===== src/rtl/uart_pkg.sv =====
// uart_pkg: register map, STATUS/CTRL bit positions and FSM state types shared by the UART core.
package uart_pkg;

  localparam logic [4:0] UART_DATA   = 5'h00;
  localparam logic [4:0] UART_STATUS = 5'h04;
  localparam logic [4:0] UART_DVSR   = 5'h08;
  localparam logic [4:0] UART_CTRL   = 5'h0C;

  localparam int ST_TX_FULL    = 0;
  localparam int ST_TX_EMPTY   = 1;
  localparam int ST_RX_FULL    = 2;
  localparam int ST_RX_EMPTY   = 3;
  localparam int ST_TX_BUSY    = 4;
  localparam int ST_OVERRUN    = 5;
  localparam int ST_FRAME_ERR  = 6;
  localparam int ST_PARITY_ERR = 7;

  localparam int CTRL_RX_IE      = 0;
  localparam int CTRL_TX_IE      = 1;
  localparam int CTRL_PARITY_ODD = 2;

  localparam int OVERSAMPLE = 16;

  typedef enum logic [2:0] {
    TX_IDLE, TX_START, TX_DATA, TX_PARITY, TX_STOP
  } tx_state_e;

  typedef enum logic [2:0] {
    RX_IDLE, RX_START, RX_DATA, RX_PARITY, RX_STOP
  } rx_state_e;

endpackage


===== src/rtl/uart_fifo.sv =====
// uart_fifo: synchronous show-ahead FIFO; an extra pointer bit separates full from empty.
module uart_fifo #(
  parameter int WIDTH = 8,
  parameter int DEPTH = 16
) (
  input  logic             i_clk,
  input  logic             i_rst_n,
  input  logic             i_push,
  input  logic [WIDTH-1:0] i_wdata,
  input  logic             i_pop,
  output logic [WIDTH-1:0] o_rdata,
  output logic             o_full,
  output logic             o_empty
);

  localparam int AW = $clog2(DEPTH);
  localparam logic [AW:0] PTR_ONE = 1;

  logic [WIDTH-1:0] r_mem [DEPTH];
  logic [AW:0]      r_wptr;
  logic [AW:0]      r_rptr;
  logic             w_do_push;
  logic             w_do_pop;

  assign o_empty = (r_wptr == r_rptr);
  assign o_full  = (r_wptr[AW] != r_rptr[AW]) && (r_wptr[AW-1:0] == r_rptr[AW-1:0]);
  assign o_rdata = r_mem[r_rptr[AW-1:0]];

  // A pop frees the slot on a full FIFO, so a same-cycle push still lands.
  assign w_do_pop  = i_pop && !o_empty;
  assign w_do_push = i_push && (!o_full || w_do_pop);

  always_ff @(posedge i_clk or negedge i_rst_n) begin
    if (!i_rst_n) begin
      r_wptr <= '0;
      r_rptr <= '0;
    end else begin
      if (w_do_push) r_wptr <= r_wptr + PTR_ONE;
      if (w_do_pop)  r_rptr <= r_rptr + PTR_ONE;
    end
  end

  always_ff @(posedge i_clk) begin
    if (w_do_push) r_mem[r_wptr[AW-1:0]] <= i_wdata;
  end

endmodule


===== src/rtl/uart_fifo_core.sv =====
// uart_fifo_core: memory-mapped UART (baud tick, TX/RX FSMs, FIFOs, register file, irq).
// Define UART_PARITY_EN to insert/check a parity bit (even, or odd via CTRL[2]).
//
// state     | meaning
// TX_IDLE   | line high, waiting for a tick with TX FIFO data
// TX_START  | driving start bit (16 ticks)
// TX_DATA   | shifting data bits LSB first (16 ticks each)
// TX_PARITY | driving parity bit (parity builds only)
// TX_STOP   | driving stop bit (SB_TICK ticks)
// RX_IDLE   | waiting for a falling edge on the synchronised line
// RX_START  | 7 ticks, then confirm the line is still low
// RX_DATA   | sampling data bits every 16 ticks
// RX_PARITY | sampling parity bit (parity builds only)
// RX_STOP   | sampling stop bit, then push or flag error
module uart_fifo_core
  import uart_pkg::*;
#(
  parameter int DBIT     = 8,
  parameter int SB_TICK  = 16,
  parameter int TX_DEPTH = 16,
  parameter int RX_DEPTH = 16,
  parameter int DVSR_W   = 16,
  parameter int DVSR_RST = 324
) (
  input  logic        clk,
  input  logic        reset_n,
  input  logic [4:0]  cpu_address,
  input  logic [31:0] cpu_wdata,
  input  logic        write_enable,
  input  logic        read_enable,
  output logic [31:0] cpu_rdata,
  input  logic        rx,
  output logic        tx,
  output logic        irq
);

`ifdef UART_PARITY_EN
  localparam bit PAR_EN = 1'b1;
`else
  localparam bit PAR_EN = 1'b0;
`endif

  localparam int TCW = $clog2((SB_TICK > OVERSAMPLE) ? SB_TICK : OVERSAMPLE) + 1;
  localparam int NBW = $clog2(DBIT) + 1;
  localparam logic [TCW-1:0]    T_BIT   = TCW'(OVERSAMPLE - 1);
  localparam logic [TCW-1:0]    T_STOP  = TCW'(SB_TICK - 1);
  localparam logic [TCW-1:0]    T_START = TCW'(7 - 1);
  localparam logic [TCW-1:0]    T_ONE   = TCW'(1);
  localparam logic [NBW-1:0]    N_LAST  = NBW'(DBIT - 1);
  localparam logic [NBW-1:0]    N_ONE   = NBW'(1);
  localparam logic [DVSR_W-1:0] D_ONE   = DVSR_W'(1);

  logic [DVSR_W-1:0] r_dvsr;
  logic [DVSR_W-1:0] r_baud_cnt;
  logic              r_rx_ie;
  logic              r_tx_ie;
  logic              r_par_odd;
  logic              r_ovr;
  logic              r_ferr;
  logic              r_perr;
  logic [31:0]       r_rdata;
  logic              r_irq;

  logic              w_tick;
  logic              w_wr_data;
  logic              w_wr_status;
  logic              w_wr_dvsr;
  logic              w_wr_ctrl;
  logic              w_rd_data;
  logic [31:0]       w_rdata_nx;
  logic [7:0]        w_status;
  logic              w_unused;

  logic [DBIT-1:0]   w_tx_rdata;
  logic              w_tx_full;
  logic              w_tx_empty;
  logic              w_tx_pop;
  logic [DBIT-1:0]   w_rx_rdata;
  logic              w_rx_full;
  logic              w_rx_empty;
  logic              w_rx_push;

  assign w_wr_data   = write_enable && ({cpu_address[4:2], 2'b00} == UART_DATA);
  assign w_wr_status = write_enable && ({cpu_address[4:2], 2'b00} == UART_STATUS);
  assign w_wr_dvsr   = write_enable && ({cpu_address[4:2], 2'b00} == UART_DVSR);
  assign w_wr_ctrl   = write_enable && ({cpu_address[4:2], 2'b00} == UART_CTRL);
  assign w_rd_data   = read_enable  && ({cpu_address[4:2], 2'b00} == UART_DATA);
  assign w_unused    = ^{cpu_wdata, cpu_address[1:0]};

  // Baud enable: counter spans 0..DVSR, one-cycle tick on the terminal value.
  assign w_tick = (r_baud_cnt == r_dvsr);

  always_ff @(posedge clk or negedge reset_n) begin
    if (!reset_n)                r_baud_cnt <= '0;
    else if (w_wr_dvsr || w_tick) r_baud_cnt <= '0;
    else                         r_baud_cnt <= r_baud_cnt + D_ONE;
  end

  uart_fifo #(.WIDTH(DBIT), .DEPTH(TX_DEPTH)) u_tx_fifo (
    .i_clk   (clk),
    .i_rst_n (reset_n),
    .i_push  (w_wr_data),
    .i_wdata (cpu_wdata[DBIT-1:0]),
    .i_pop   (w_tx_pop),
    .o_rdata (w_tx_rdata),
    .o_full  (w_tx_full),
    .o_empty (w_tx_empty)
  );

  // ---------------- TX ----------------
  tx_state_e        r_tx_state, w_tx_state_nx;
  logic [TCW-1:0]   r_tx_cnt, w_tx_cnt_nx;
  logic [NBW-1:0]   r_tx_nbit, w_tx_nbit_nx;
  logic [DBIT-1:0]  r_tx_sh, w_tx_sh_nx;
  logic             r_tx, w_tx_nx;
  logic             r_tx_par, w_tx_par_nx;
  logic             w_tx_load;

  always_ff @(posedge clk or negedge reset_n) begin
    if (!reset_n) begin
      r_tx_state <= TX_IDLE;
      r_tx_cnt   <= '0;
      r_tx_nbit  <= '0;
      r_tx_sh    <= '0;
      r_tx       <= 1'b1;
      r_tx_par   <= 1'b0;
    end else begin
      r_tx_state <= w_tx_state_nx;
      r_tx_cnt   <= w_tx_cnt_nx;
      r_tx_nbit  <= w_tx_nbit_nx;
      r_tx_sh    <= w_tx_sh_nx;
      r_tx       <= w_tx_nx;
      r_tx_par   <= w_tx_par_nx;
    end
  end

  always_comb begin
    w_tx_state_nx = r_tx_state;
    w_tx_cnt_nx   = r_tx_cnt;
    w_tx_nbit_nx  = r_tx_nbit;
    w_tx_sh_nx    = r_tx_sh;
    w_tx_nx       = r_tx;
    w_tx_par_nx   = r_tx_par;
    w_tx_pop      = 1'b0;
    w_tx_load     = 1'b0;
    if (w_tick) begin
      case (r_tx_state)
        TX_IDLE: w_tx_load = !w_tx_empty;
        TX_START: begin
          if (r_tx_cnt == '0) begin
            w_tx_state_nx = TX_DATA;
            w_tx_cnt_nx   = T_BIT;
            w_tx_nbit_nx  = N_LAST;
            w_tx_nx       = r_tx_sh[0];
          end else w_tx_cnt_nx = r_tx_cnt - T_ONE;
        end
        TX_DATA: begin
          if (r_tx_cnt == '0) begin
            w_tx_cnt_nx = T_BIT;
            w_tx_sh_nx  = r_tx_sh >> 1;
            if (r_tx_nbit == '0) begin
              if (PAR_EN) begin
                w_tx_state_nx = TX_PARITY;
                w_tx_nx       = r_tx_par;
              end else begin
                w_tx_state_nx = TX_STOP;
                w_tx_cnt_nx   = T_STOP;
                w_tx_nx       = 1'b1;
              end
            end else begin
              w_tx_nbit_nx = r_tx_nbit - N_ONE;
              w_tx_nx      = r_tx_sh[1];
            end
          end else w_tx_cnt_nx = r_tx_cnt - T_ONE;
        end
        TX_PARITY: begin
          if (r_tx_cnt == '0) begin
            w_tx_state_nx = TX_STOP;
            w_tx_cnt_nx   = T_STOP;
            w_tx_nx       = 1'b1;
          end else w_tx_cnt_nx = r_tx_cnt - T_ONE;
        end
        TX_STOP: begin
          // Chain straight into the next start bit so queued bytes leave back-to-back.
          if (r_tx_cnt == '0) begin
            if (!w_tx_empty) w_tx_load = 1'b1;
            else             w_tx_state_nx = TX_IDLE;
          end else w_tx_cnt_nx = r_tx_cnt - T_ONE;
        end
        default: w_tx_state_nx = TX_IDLE;
      endcase
    end
    if (w_tx_load) begin
      w_tx_pop      = 1'b1;
      w_tx_state_nx = TX_START;
      w_tx_cnt_nx   = T_BIT;
      w_tx_sh_nx    = w_tx_rdata;
      w_tx_par_nx   = (^w_tx_rdata) ^ r_par_odd;
      w_tx_nx       = 1'b0;
    end
  end

  assign tx = r_tx;

  // ---------------- RX ----------------
  logic             r_rx_s1, r_rx_s2, r_rx_prev;
  rx_state_e        r_rx_state, w_rx_state_nx;
  logic [TCW-1:0]   r_rx_cnt, w_rx_cnt_nx;
  logic [NBW-1:0]   r_rx_nbit, w_rx_nbit_nx;
  logic [DBIT-1:0]  r_rx_sh, w_rx_sh_nx;
  logic             r_rx_par_bad, w_rx_par_bad_nx;
  logic             w_ferr_set;
  logic             w_perr_set;
  logic             w_ovr_set;

  always_ff @(posedge clk or negedge reset_n) begin
    if (!reset_n) begin
      r_rx_s1      <= 1'b1;
      r_rx_s2      <= 1'b1;
      r_rx_prev    <= 1'b1;
      r_rx_state   <= RX_IDLE;
      r_rx_cnt     <= '0;
      r_rx_nbit    <= '0;
      r_rx_sh      <= '0;
      r_rx_par_bad <= 1'b0;
    end else begin
      r_rx_s1      <= rx;
      r_rx_s2      <= r_rx_s1;
      r_rx_prev    <= r_rx_s2;
      r_rx_state   <= w_rx_state_nx;
      r_rx_cnt     <= w_rx_cnt_nx;
      r_rx_nbit    <= w_rx_nbit_nx;
      r_rx_sh      <= w_rx_sh_nx;
      r_rx_par_bad <= w_rx_par_bad_nx;
    end
  end

  always_comb begin
    w_rx_state_nx   = r_rx_state;
    w_rx_cnt_nx     = r_rx_cnt;
    w_rx_nbit_nx    = r_rx_nbit;
    w_rx_sh_nx      = r_rx_sh;
    w_rx_par_bad_nx = r_rx_par_bad;
    w_rx_push       = 1'b0;
    w_ferr_set      = 1'b0;
    w_perr_set      = 1'b0;
    case (r_rx_state)
      RX_IDLE: begin
        if (r_rx_prev && !r_rx_s2) begin
          w_rx_state_nx = RX_START;
          w_rx_cnt_nx   = T_START;
        end
      end
      RX_START: begin
        if (w_tick) begin
          if (r_rx_cnt == '0) begin
            if (r_rx_s2) w_rx_state_nx = RX_IDLE;
            else begin
              w_rx_state_nx = RX_DATA;
              w_rx_cnt_nx   = T_BIT;
              w_rx_nbit_nx  = N_LAST;
            end
          end else w_rx_cnt_nx = r_rx_cnt - T_ONE;
        end
      end
      RX_DATA: begin
        if (w_tick) begin
          if (r_rx_cnt == '0) begin
            w_rx_sh_nx  = {r_rx_s2, r_rx_sh[DBIT-1:1]};
            w_rx_cnt_nx = T_BIT;
            if (r_rx_nbit == '0) w_rx_state_nx = PAR_EN ? RX_PARITY : RX_STOP;
            else                 w_rx_nbit_nx  = r_rx_nbit - N_ONE;
          end else w_rx_cnt_nx = r_rx_cnt - T_ONE;
        end
      end
      RX_PARITY: begin
        if (w_tick) begin
          if (r_rx_cnt == '0) begin
            w_rx_par_bad_nx = r_rx_s2 != ((^r_rx_sh) ^ r_par_odd);
            w_rx_state_nx   = RX_STOP;
            w_rx_cnt_nx     = T_BIT;
          end else w_rx_cnt_nx = r_rx_cnt - T_ONE;
        end
      end
      RX_STOP: begin
        if (w_tick) begin
          if (r_rx_cnt == '0) begin
            w_rx_state_nx = RX_IDLE;
            if (!r_rx_s2)                    w_ferr_set = 1'b1;
            else if (PAR_EN && r_rx_par_bad) w_perr_set = 1'b1;
            else                             w_rx_push  = 1'b1;
          end else w_rx_cnt_nx = r_rx_cnt - T_ONE;
        end
      end
      default: w_rx_state_nx = RX_IDLE;
    endcase
  end

  uart_fifo #(.WIDTH(DBIT), .DEPTH(RX_DEPTH)) u_rx_fifo (
    .i_clk   (clk),
    .i_rst_n (reset_n),
    .i_push  (w_rx_push),
    .i_wdata (r_rx_sh),
    .i_pop   (w_rd_data),
    .o_rdata (w_rx_rdata),
    .o_full  (w_rx_full),
    .o_empty (w_rx_empty)
  );

  // A full FIFO only drops the byte when the CPU is not popping in the same cycle.
  assign w_ovr_set = w_rx_push && w_rx_full && !w_rd_data;

  // ---------------- register file ----------------
  always_ff @(posedge clk or negedge reset_n) begin
    if (!reset_n) begin
      r_dvsr    <= DVSR_W'(DVSR_RST);
      r_rx_ie   <= 1'b0;
      r_tx_ie   <= 1'b0;
      r_par_odd <= 1'b0;
      r_ovr     <= 1'b0;
      r_ferr    <= 1'b0;
      r_perr    <= 1'b0;
      r_rdata   <= '0;
      r_irq     <= 1'b0;
    end else begin
      if (w_wr_dvsr) r_dvsr <= cpu_wdata[DVSR_W-1:0];
      if (w_wr_ctrl) begin
        r_rx_ie   <= cpu_wdata[CTRL_RX_IE];
        r_tx_ie   <= cpu_wdata[CTRL_TX_IE];
        r_par_odd <= PAR_EN & cpu_wdata[CTRL_PARITY_ODD];
      end
      r_ovr  <= w_ovr_set  | (r_ovr  & ~(w_wr_status & cpu_wdata[ST_OVERRUN]));
      r_ferr <= w_ferr_set | (r_ferr & ~(w_wr_status & cpu_wdata[ST_FRAME_ERR]));
      r_perr <= w_perr_set | (r_perr & ~(w_wr_status & cpu_wdata[ST_PARITY_ERR]));
      if (read_enable) r_rdata <= w_rdata_nx;
      r_irq <= (r_rx_ie & ~w_rx_empty) | (r_tx_ie & w_tx_empty);
    end
  end

  always_comb begin
    w_status                = '0;
    w_status[ST_TX_FULL]    = w_tx_full;
    w_status[ST_TX_EMPTY]   = w_tx_empty;
    w_status[ST_RX_FULL]    = w_rx_full;
    w_status[ST_RX_EMPTY]   = w_rx_empty;
    w_status[ST_TX_BUSY]    = (r_tx_state != TX_IDLE);
    w_status[ST_OVERRUN]    = r_ovr;
    w_status[ST_FRAME_ERR]  = r_ferr;
    w_status[ST_PARITY_ERR] = r_perr;
  end

  always_comb begin
    w_rdata_nx = '0;
    case ({cpu_address[4:2], 2'b00})
      UART_DATA: begin
        w_rdata_nx[31] = w_rx_empty;
        if (!w_rx_empty) w_rdata_nx[DBIT-1:0] = w_rx_rdata;
      end
      UART_STATUS: w_rdata_nx[7:0]        = w_status;
      UART_DVSR:   w_rdata_nx[DVSR_W-1:0] = r_dvsr;
      UART_CTRL:   w_rdata_nx[2:0]        = {r_par_odd, r_tx_ie, r_rx_ie};
      default:     w_rdata_nx = '0;
    endcase
  end

  assign cpu_rdata = r_rdata;
  assign irq       = r_irq;

endmodule


===== config.mk =====
export PLATFORM = asap7
export DESIGN_NAME = uart_fifo_core
export DESIGN_NICKNAME = d
export VERILOG_FILES = /design/src/rtl/uart_pkg.sv /design/src/rtl/uart_fifo.sv /design/src/rtl/uart_fifo_core.sv
export SDC_FILE = /design/constraint.sdc
export NUM_CORES = 1
export LEC_CHECK = 0
export ABC_AREA = 1
export BUFFER_PORTS_ARGS = -buffer_cell BUFx2_ASAP7_75t_R
export CORE_ASPECT_RATIO = 1.4
export CORE_MARGIN = 2
export CORE_UTILIZATION = 25
export CORNER = BC
export CTS_BUF_LIST = BUFx8_ASAP7_75t_R
export CTS_CLUSTER_DIAMETER = 40
export DETAILED_ROUTE_END_ITERATION = 7
export GPL_TIMING_DRIVEN = 1
export SLEW_MARGIN = 20
export SYNTH_ARGS = -nofsm -noshare
export SYNTH_HDL_FRONTEND = slang
export SYNTH_HIERARCHICAL = 1
export SYNTH_MINIMUM_KEEP_SIZE = 0
export SYNTH_SLANG_ARGS = --single-unit

===== constraint.sdc =====
# times in ps, capacitances in fF
create_clock -name clk -period 310 [get_ports clk]
set_input_delay 15.5 -clock clk [delete_from_list [all_inputs] [get_ports clk]]
set_output_delay 15.5 -clock clk [all_outputs]
set_load 1 [all_outputs]

==> flow_metrics.env, run 1 <==
export IMPL_synth_xor_area_share_pct=2.70
export IMPL_clockRootBuffer="BUFx8"
export IMPL_crit_path_end_kind="register"
export IMPL_route_detailed_drc=0
export IMPL_worstPathArrival_ps=357
export IMPL_worstMarginPinSlew_ps=187
export IMPL_cts_htree_levels=2
export IMPL_yosys_area_share_simple_pct=31.4
export IMPL_place_area_um2=375
export IMPL_synth_top_area_cell="DFFHQNx1"
export IMPL_rows=165
export IMPL_route_vias_total=22928
export IMPL_placed_cells=3238
export IMPL_dr_pass1_iters=4
export IMPL_startpoint_type="register"
export IMPL_finalSetupViolations=0
export IMPL_synth_comb_area_leader="simple AND/OR/NAND/NOR gates"
export IMPL_start_util_pct=25.2
export IMPL_clk_pin_slew_ps=12
export IMPL_yosysWarnings=34
export IMPL_p_per_area_nw_per_um2=16700
export IMPL_p_leak_nw=236
export IMPL_die_area_um2=1750
export IMPL_relSlewSlack_pct=41.5
export IMPL_grt_start_max_net_pins=61
export IMPL_gp_congestion=0.560
export IMPL_synth_seq_cells=375
export IMPL_clock_skew_ps=4.22
export IMPL_r2r_cells=16
export IMPL_synth_adder_area_share_pct=0
export IMPL_ys_top_cells_by_count="INVx1, NAND2x1, OAI21x1, DFFHQNx1, AO21x1"
export IMPL_timing_rr_end="u_tx_fifo/r_mem[11][2]"
export IMPL_antennaDiodeCount=0
export IMPL_synth_compound_area_share_pct=21.7
export IMPL_ys_seq_area_share_pct=33.5
export IMPL_io_buffers=42
export IMPL_routed_via_density=6.78
export IMPL_fin_area_um2=392
export IMPL_syn_area_um2=357
export IMPL_async_flop_share_pct=31.7
export IMPL_n_fill_cell=6264
export IMPL_yosysMostFrequentCell="INVx1"
export IMPL_grt_ovfl_total=0
export IMPL_die_h_um=48.7
export IMPL_die_w_um=35.9
export IMPL_required_ps=366
export IMPL_drive_gt1_share_pct=20.4
export IMPL_cts_buffers=48
export IMPL_core_um2=1420
export IMPL_path_max_fanout=13
export IMPL_max_freq_ghz=3.33
export IMPL_cts_tree="done"
export IMPL_ioPinCount=76
export IMPL_clock_sinks=375
export IMPL_worstHoldStart="cpu_wdata[11]"
export IMPL_r2r_start="u_tx_fifo/r_rptr[3]"
export IMPL_crit_type="reg -> reg"
export IMPL_synth_top_area_share_pct=20.9
export IMPL_wl_m4_um=468
export IMPL_drt_iter0_markers=389
export IMPL_synth_cells=2702
export IMPL_ys_flop_type="DFFHQNx1"
export IMPL_final_cells=3381
export IMPL_hold_violations=0
export IMPL_cts_buffer_depth=3
export IMPL_clock_latency_ps=67
export IMPL_m3_length_um=4270
export IMPL_ant_nets=0
export IMPL_grt_usage_pct=5.43
export IMPL_dpl_hpwl_um=5720
export IMPL_area_growth_syn_to_layout_pct=9.76
export IMPL_synth_top_cells_by_area="DFFHQNx1, DFFASRHQNx1, OAI21x1"
export IMPL_min_path_type="in -> reg"
export IMPL_synth_cell_types=43
export IMPL_grt_pass1_wl_um=12200
export IMPL_drv_cap=0
export IMPL_final_max_slew_viol_count=0
export IMPL_vdd_drop_max_v=0.00809
export IMPL_whs_ps=8.50
export IMPL_wirelength_um=8060
export IMPL_outcome="finished clean"
export IMPL_hold_depth=6
export IMPL_routedWlPerCell_um=2.38
export IMPL_nets=2973
export IMPL_first_global_vias=21029
export IMPL_rrSetupSlack_ps=10
export IMPL_period_share_pct=96.8
export IMPL_drt_m2_wl_um=3180
export IMPL_holdPathEnd="r_dvsr[11]"
export IMPL_setup_tns_ps=0
export IMPL_layout_min_cycle_time_ps=300
export IMPL_avgSynthCellArea_um2=0.132
-- layer usage --
layer / share of wire, % / track usage (%)
M7: 0 / 0
M2: 39 / 12.3
M4: 5.8 / 1.09
M3: 53 / 11.9
M6: 0 / 0
M5: 1.7 / 0.759
-- cells in the final DEF (no fill, tap or decap), types with 3 or more instances in the layout --
| cell | count |
|---|---|
| AND2x2 | 27 |
| AND3x1 | 76 |
| AO21x1 | 222 |
| AO221x1 | 4 |
| AO22x1 | 20 |
| AO32x1 | 3 |
| AOI21x1 | 77 |
| BUFx2 | 93 |
| BUFx24 | 3 |
| BUFx3 | 122 |
| BUFx6f | 32 |
| BUFx8 | 62 |
| DFFASRHQNx1 | 119 |
| DFFHQNx1 | 256 |
| INVx1 | 435 |
| INVx2 | 12 |
| INVx3 | 3 |
| NAND2x1 | 383 |
| NAND2x2 | 76 |
| NAND3x1 | 204 |
| NAND3x2 | 60 |
| NOR2x1 | 72 |
| NOR2x2 | 4 |
| OA21x2 | 50 |
| OA22x2 | 3 |
| OAI21x1 | 336 |
| OAI22x1 | 3 |
| OR4x1 | 3 |
| TIEHIx1 | 119 |
| TIELOx1 | 15 |
| XNOR2x1 | 8 |
| XNOR2x2 | 24 |
| XOR2x1 | 3 |
| XOR2x2 | 24 |
-- per-stage QoR --
stage | power [mW] | setup slack, ps | utilization (%)
finish | 6.54 | 9.94 | 27.6
global route | 6.75 | -0.0814 | 27.6
CTS | 6.56 | 2.25 | 27.6
detailed placement | 4.92 | 3.29 | 26.4
global placement | 4.92 | 1.19 | 26.4
floorplan | 4.57 | -16.4 | -
-- worst max-delay path: stages, from the launching register on --
cell         delay [ps]
DFFASRHQNx1          45
XNOR2x2              30
NAND2x2              11
NOR2x2               10
AND2x2               19
INVx2                 8
AND3x1               17
INVx1                 7
AOI21x1              13
INVx2                11
NOR2x2               12
INVx2                 7
AOI21x1              17
BUFx6f               20
BUFx24               24
NAND3x2              11
NAND2x2               9
-- how the worst max path moves through the flow --
| stage | startpoint | to | slack, ps | cells after the start |
|---|---|---|---|---|
| 2_1_floorplan | u_tx_fifo/r_wptr[1] | u_tx_fifo/r_mem[10][3] | -16 | 17 |
| 3_3_place_gp | u_tx_fifo/r_wptr[1] | u_tx_fifo/r_wptr[1] | 1 | 16 |
| 3_5_place_dp | u_tx_fifo/r_wptr[1] | u_tx_fifo/r_mem[7][4] | 3 | 16 |
| 4_1_cts | u_tx_fifo/r_wptr[1] | u_tx_fifo/r_wptr[1] | 2 | 16 |
| 5_1_grt | u_tx_fifo/r_rptr[3] | u_tx_fifo/r_mem[11][2] | -0.08 | 16 |
| 6_report | u_tx_fifo/r_rptr[3] | u_tx_fifo/r_mem[11][2] | 10 | 16 |
-- power by group --
part | total, mW | internal (mW) | switching (mW)
clock network | 1.63 | 0.919 | 0.715
registers | 2.33 | 2.15 | 0.179
logic | 2.58 | 1.03 | 1.55
-- flip-flops by register name (all words and copies together), names as in the netlist, 3 cells and up --
signal / flops
r_tx_nbit: 4
r_tx_sh: 8
u_rx_fifo/r_wptr: 5
r_baud_cnt: 16
r_rx_sh: 8
u_rx_fifo/r_mem: 128
r_dvsr: 16
cpu_rdata: 17
u_tx_fifo/r_wptr: 5
r_rx_cnt: 5
u_tx_fifo/r_rptr: 5
u_rx_fifo/r_rptr: 5
r_rx_nbit: 4
r_rx_state: 3
r_tx_state: 3
u_tx_fifo/r_mem: 128
r_tx_cnt: 5
-- area by class of cell --
type	count	area, µm²	share of cell area (%)
repair buffers	253	23.9	6.09
well taps	413	12.0	3.07
multi-input cells	1693	199	50.9
tie cells	134	5.86	1.50
clock inverters	25	1.27	0.324
flip-flops and latches	375	120	30.6
inverters	426	18.8	4.79
clock buffers	62	10.8	2.77
-- logic make-up (layout without fill, tap and decap cells) --
logic type	count (synthesis)	after routing
other cells	4	134
xor+xnor	59	59
flops	375	375
buf+inv	630	766
simple gates	912	912
compound gates	722	722
-- repair_timing --
action                     CTS  global route
gates resized for setup      0             4
hold endpoints to repair    75             0
setup endpoints to repair    0            75
hold buffers                52             0
setup buffers                0             4
Power figures use the tool's default switching activity.
==> inputs of run 2 (changes only) <==
Settings changed: RECOVER_POWER set to 50, SKIP_CTS_REPAIR_TIMING set to 1.
==> flow_metrics.env, run 2 (same netlist as run 1, synthesis figures left out) <==
export IMPL_r2r_cells=16
export IMPL_m3_length_um=4250
export IMPL_routed_via_density=6.78
export IMPL_seq_power_share_pct=35.7
export IMPL_layout_commonest_cell="INVx1"
export IMPL_die_w_um=35.9
export IMPL_grt_ovfl_total=0
export IMPL_finalPower_mw=6.53
export IMPL_whs_ps=4.98
export IMPL_rows=165
export IMPL_min_path_type="in -> reg"
export IMPL_drv_cap=0
export IMPL_drt_m2_wl_um=3160
export IMPL_max_freq_ghz=3.34
export IMPL_clockRootBuffer="BUFx8"
export IMPL_worstMarginPinSlew_ps=179
export IMPL_path_max_fanout=13
export IMPL_wirelength_um=8020
export IMPL_layout_min_cycle_time_ps=299
export IMPL_r2r_start="u_tx_fifo/r_rptr[3]"
export IMPL_cts_buffer_depth=3
export IMPL_drive_gt1_share_pct=20.1
export IMPL_nets=2962
export IMPL_dpl_hpwl_um=5720
export IMPL_core_um2=1420
export IMPL_clock_sinks=375
export IMPL_cp_startpoint="u_tx_fifo/r_rptr[3]"
export IMPL_area_growth_syn_to_layout_pct=9.47
export IMPL_drt_iter0_markers=401
export IMPL_most_common_layout_cells="INVx1, NAND2x1, OAI21x1"
export IMPL_combPwrFrac_pct=39.3
export IMPL_grt_usage_pct=5.36
export IMPL_vdd_drop_max_v=0.00810
export IMPL_startpoint_type="register"
export IMPL_place_ws_ps=3.29
export IMPL_cts_buffers=48
export IMPL_clk_pin_slew_ps=12
export IMPL_required_ps=367
export IMPL_clock_latency_ps=68
export IMPL_final_max_slew_viol_count=0
export IMPL_grt_pass1_wl_um=12000
export IMPL_clockPowerShare_pct=25.0
export IMPL_crit_type="reg -> reg"
export IMPL_cts_tree="done"
export IMPL_cts_htree_levels=2
export IMPL_ant_nets=0
export IMPL_outcome="finished clean"
export IMPL_setup_ws_ps=10.7
export IMPL_die_area_um2=1750
export IMPL_crit_end="u_tx_fifo/r_mem[11][2]"
export IMPL_dr_pass1_iters=4
export IMPL_worstPathArrival_ps=356
export IMPL_wl_m4_um=469
export IMPL_p_per_area_nw_per_um2=16700
export IMPL_first_global_vias=20738
export IMPL_p_sw_share_pct=37.3
export IMPL_crit_path_end_kind="register"
export IMPL_power_internal_mw=4.09
export IMPL_ioPinCount=76
export IMPL_place_area_um2=375
export IMPL_timing_rr_end="u_tx_fifo/r_mem[11][2]"
export IMPL_gp_congestion=0.560
export IMPL_route_detailed_drc=0
export IMPL_antennaDiodeCount=0
export IMPL_route_vias_total=22844
export IMPL_rrSetupSlack_ps=11
export IMPL_p_leak_nw=236
export IMPL_io_buffers=42
export IMPL_fin_area_um2=391
export IMPL_hold_violations=0
export IMPL_start_util_pct=25.2
export IMPL_routedWlPerCell_um=2.38
export IMPL_period_share_pct=96.6
export IMPL_relSlewSlack_pct=44.1
export IMPL_clock_skew_ps=4.38
export IMPL_grt_start_max_net_pins=61
export IMPL_power_switching_mw=2.44
export IMPL_die_h_um=48.7
export IMPL_finalSetupViolations=0
## run 2: how the worst min path moves through the flow
stage / from / to / cells after the start / slack [ps]
5_1_grt: cpu_wdata[9] / r_dvsr[9] / 6 / 0.8
2_1_floorplan: reset_n / r_dvsr[2] / 0 / -10
4_1_cts: rx / r_rx_s1 / 1 / -62
6_report: read_enable / cpu_rdata[15] / 4 / 5
3_5_place_dp: rx / r_rx_s1 / 1 / 17
3_3_place_gp: rx / r_rx_s1 / 1 / 17
## run 2: worst max-delay path: stages, from the launching register on
cell         delay (ps)
DFFASRHQNx1          45
XNOR2x2              30
NAND2x2              11
NOR2x2               10
AND2x2               19
INVx2                 8
AND3x1               17
INVx1                 7
AOI21x1              13
INVx2                11
NOR2x2               12
INVx2                 7
AOI21x1              17
BUFx6f               20
BUFx24               25
NAND3x2              11
NAND2x2               9
## run 2: cell type report
class | count | area [µm²]
well taps | 413 | 12.0
fillers | 6263 | 1030
clock buffers | 62 | 10.8
multi-input cells | 1693 | 199
repair buffers | 242 | 22.9
inverters | 426 | 18.8
clock inverters | 25 | 1.27
flip-flops and latches | 375 | 120
tie cells | 134 | 5.86
## run 2: metrics by stage
step / util, % / std cells / TNS (ps)
floorplan: - / 2832 / -989
global placement: 26.4 / 3238 / 0
detailed placement: 26.4 / 3238 / 0
CTS: 27.3 / 3325 / 0
global route: 27.5 / 3370 / -0.588
finish: 27.5 / 3370 / 0
## run 2: layer usage
layer / share of wire, % / track usage, % / vias up
M1: - / - / 8853
M2: 39 / 12.1 / 13085
M3: 53 / 11.8 / 782
M4: 5.8 / 1.19 / 122
M5: 1.7 / 0.762 / 2
M6: 0 / 0 / 0
M7: 0 / 0 / -
## run 2: power by group through the flow
stage               registers (mW)  logic, mW  clock network [mW]
finish                        2.33       2.57                1.63
global route                  2.34       2.68                1.72
CTS                           2.33       2.56                1.65
detailed placement            2.38       2.55                   0
global placement              2.38       2.54                   0
floorplan                     2.37       2.21                   0
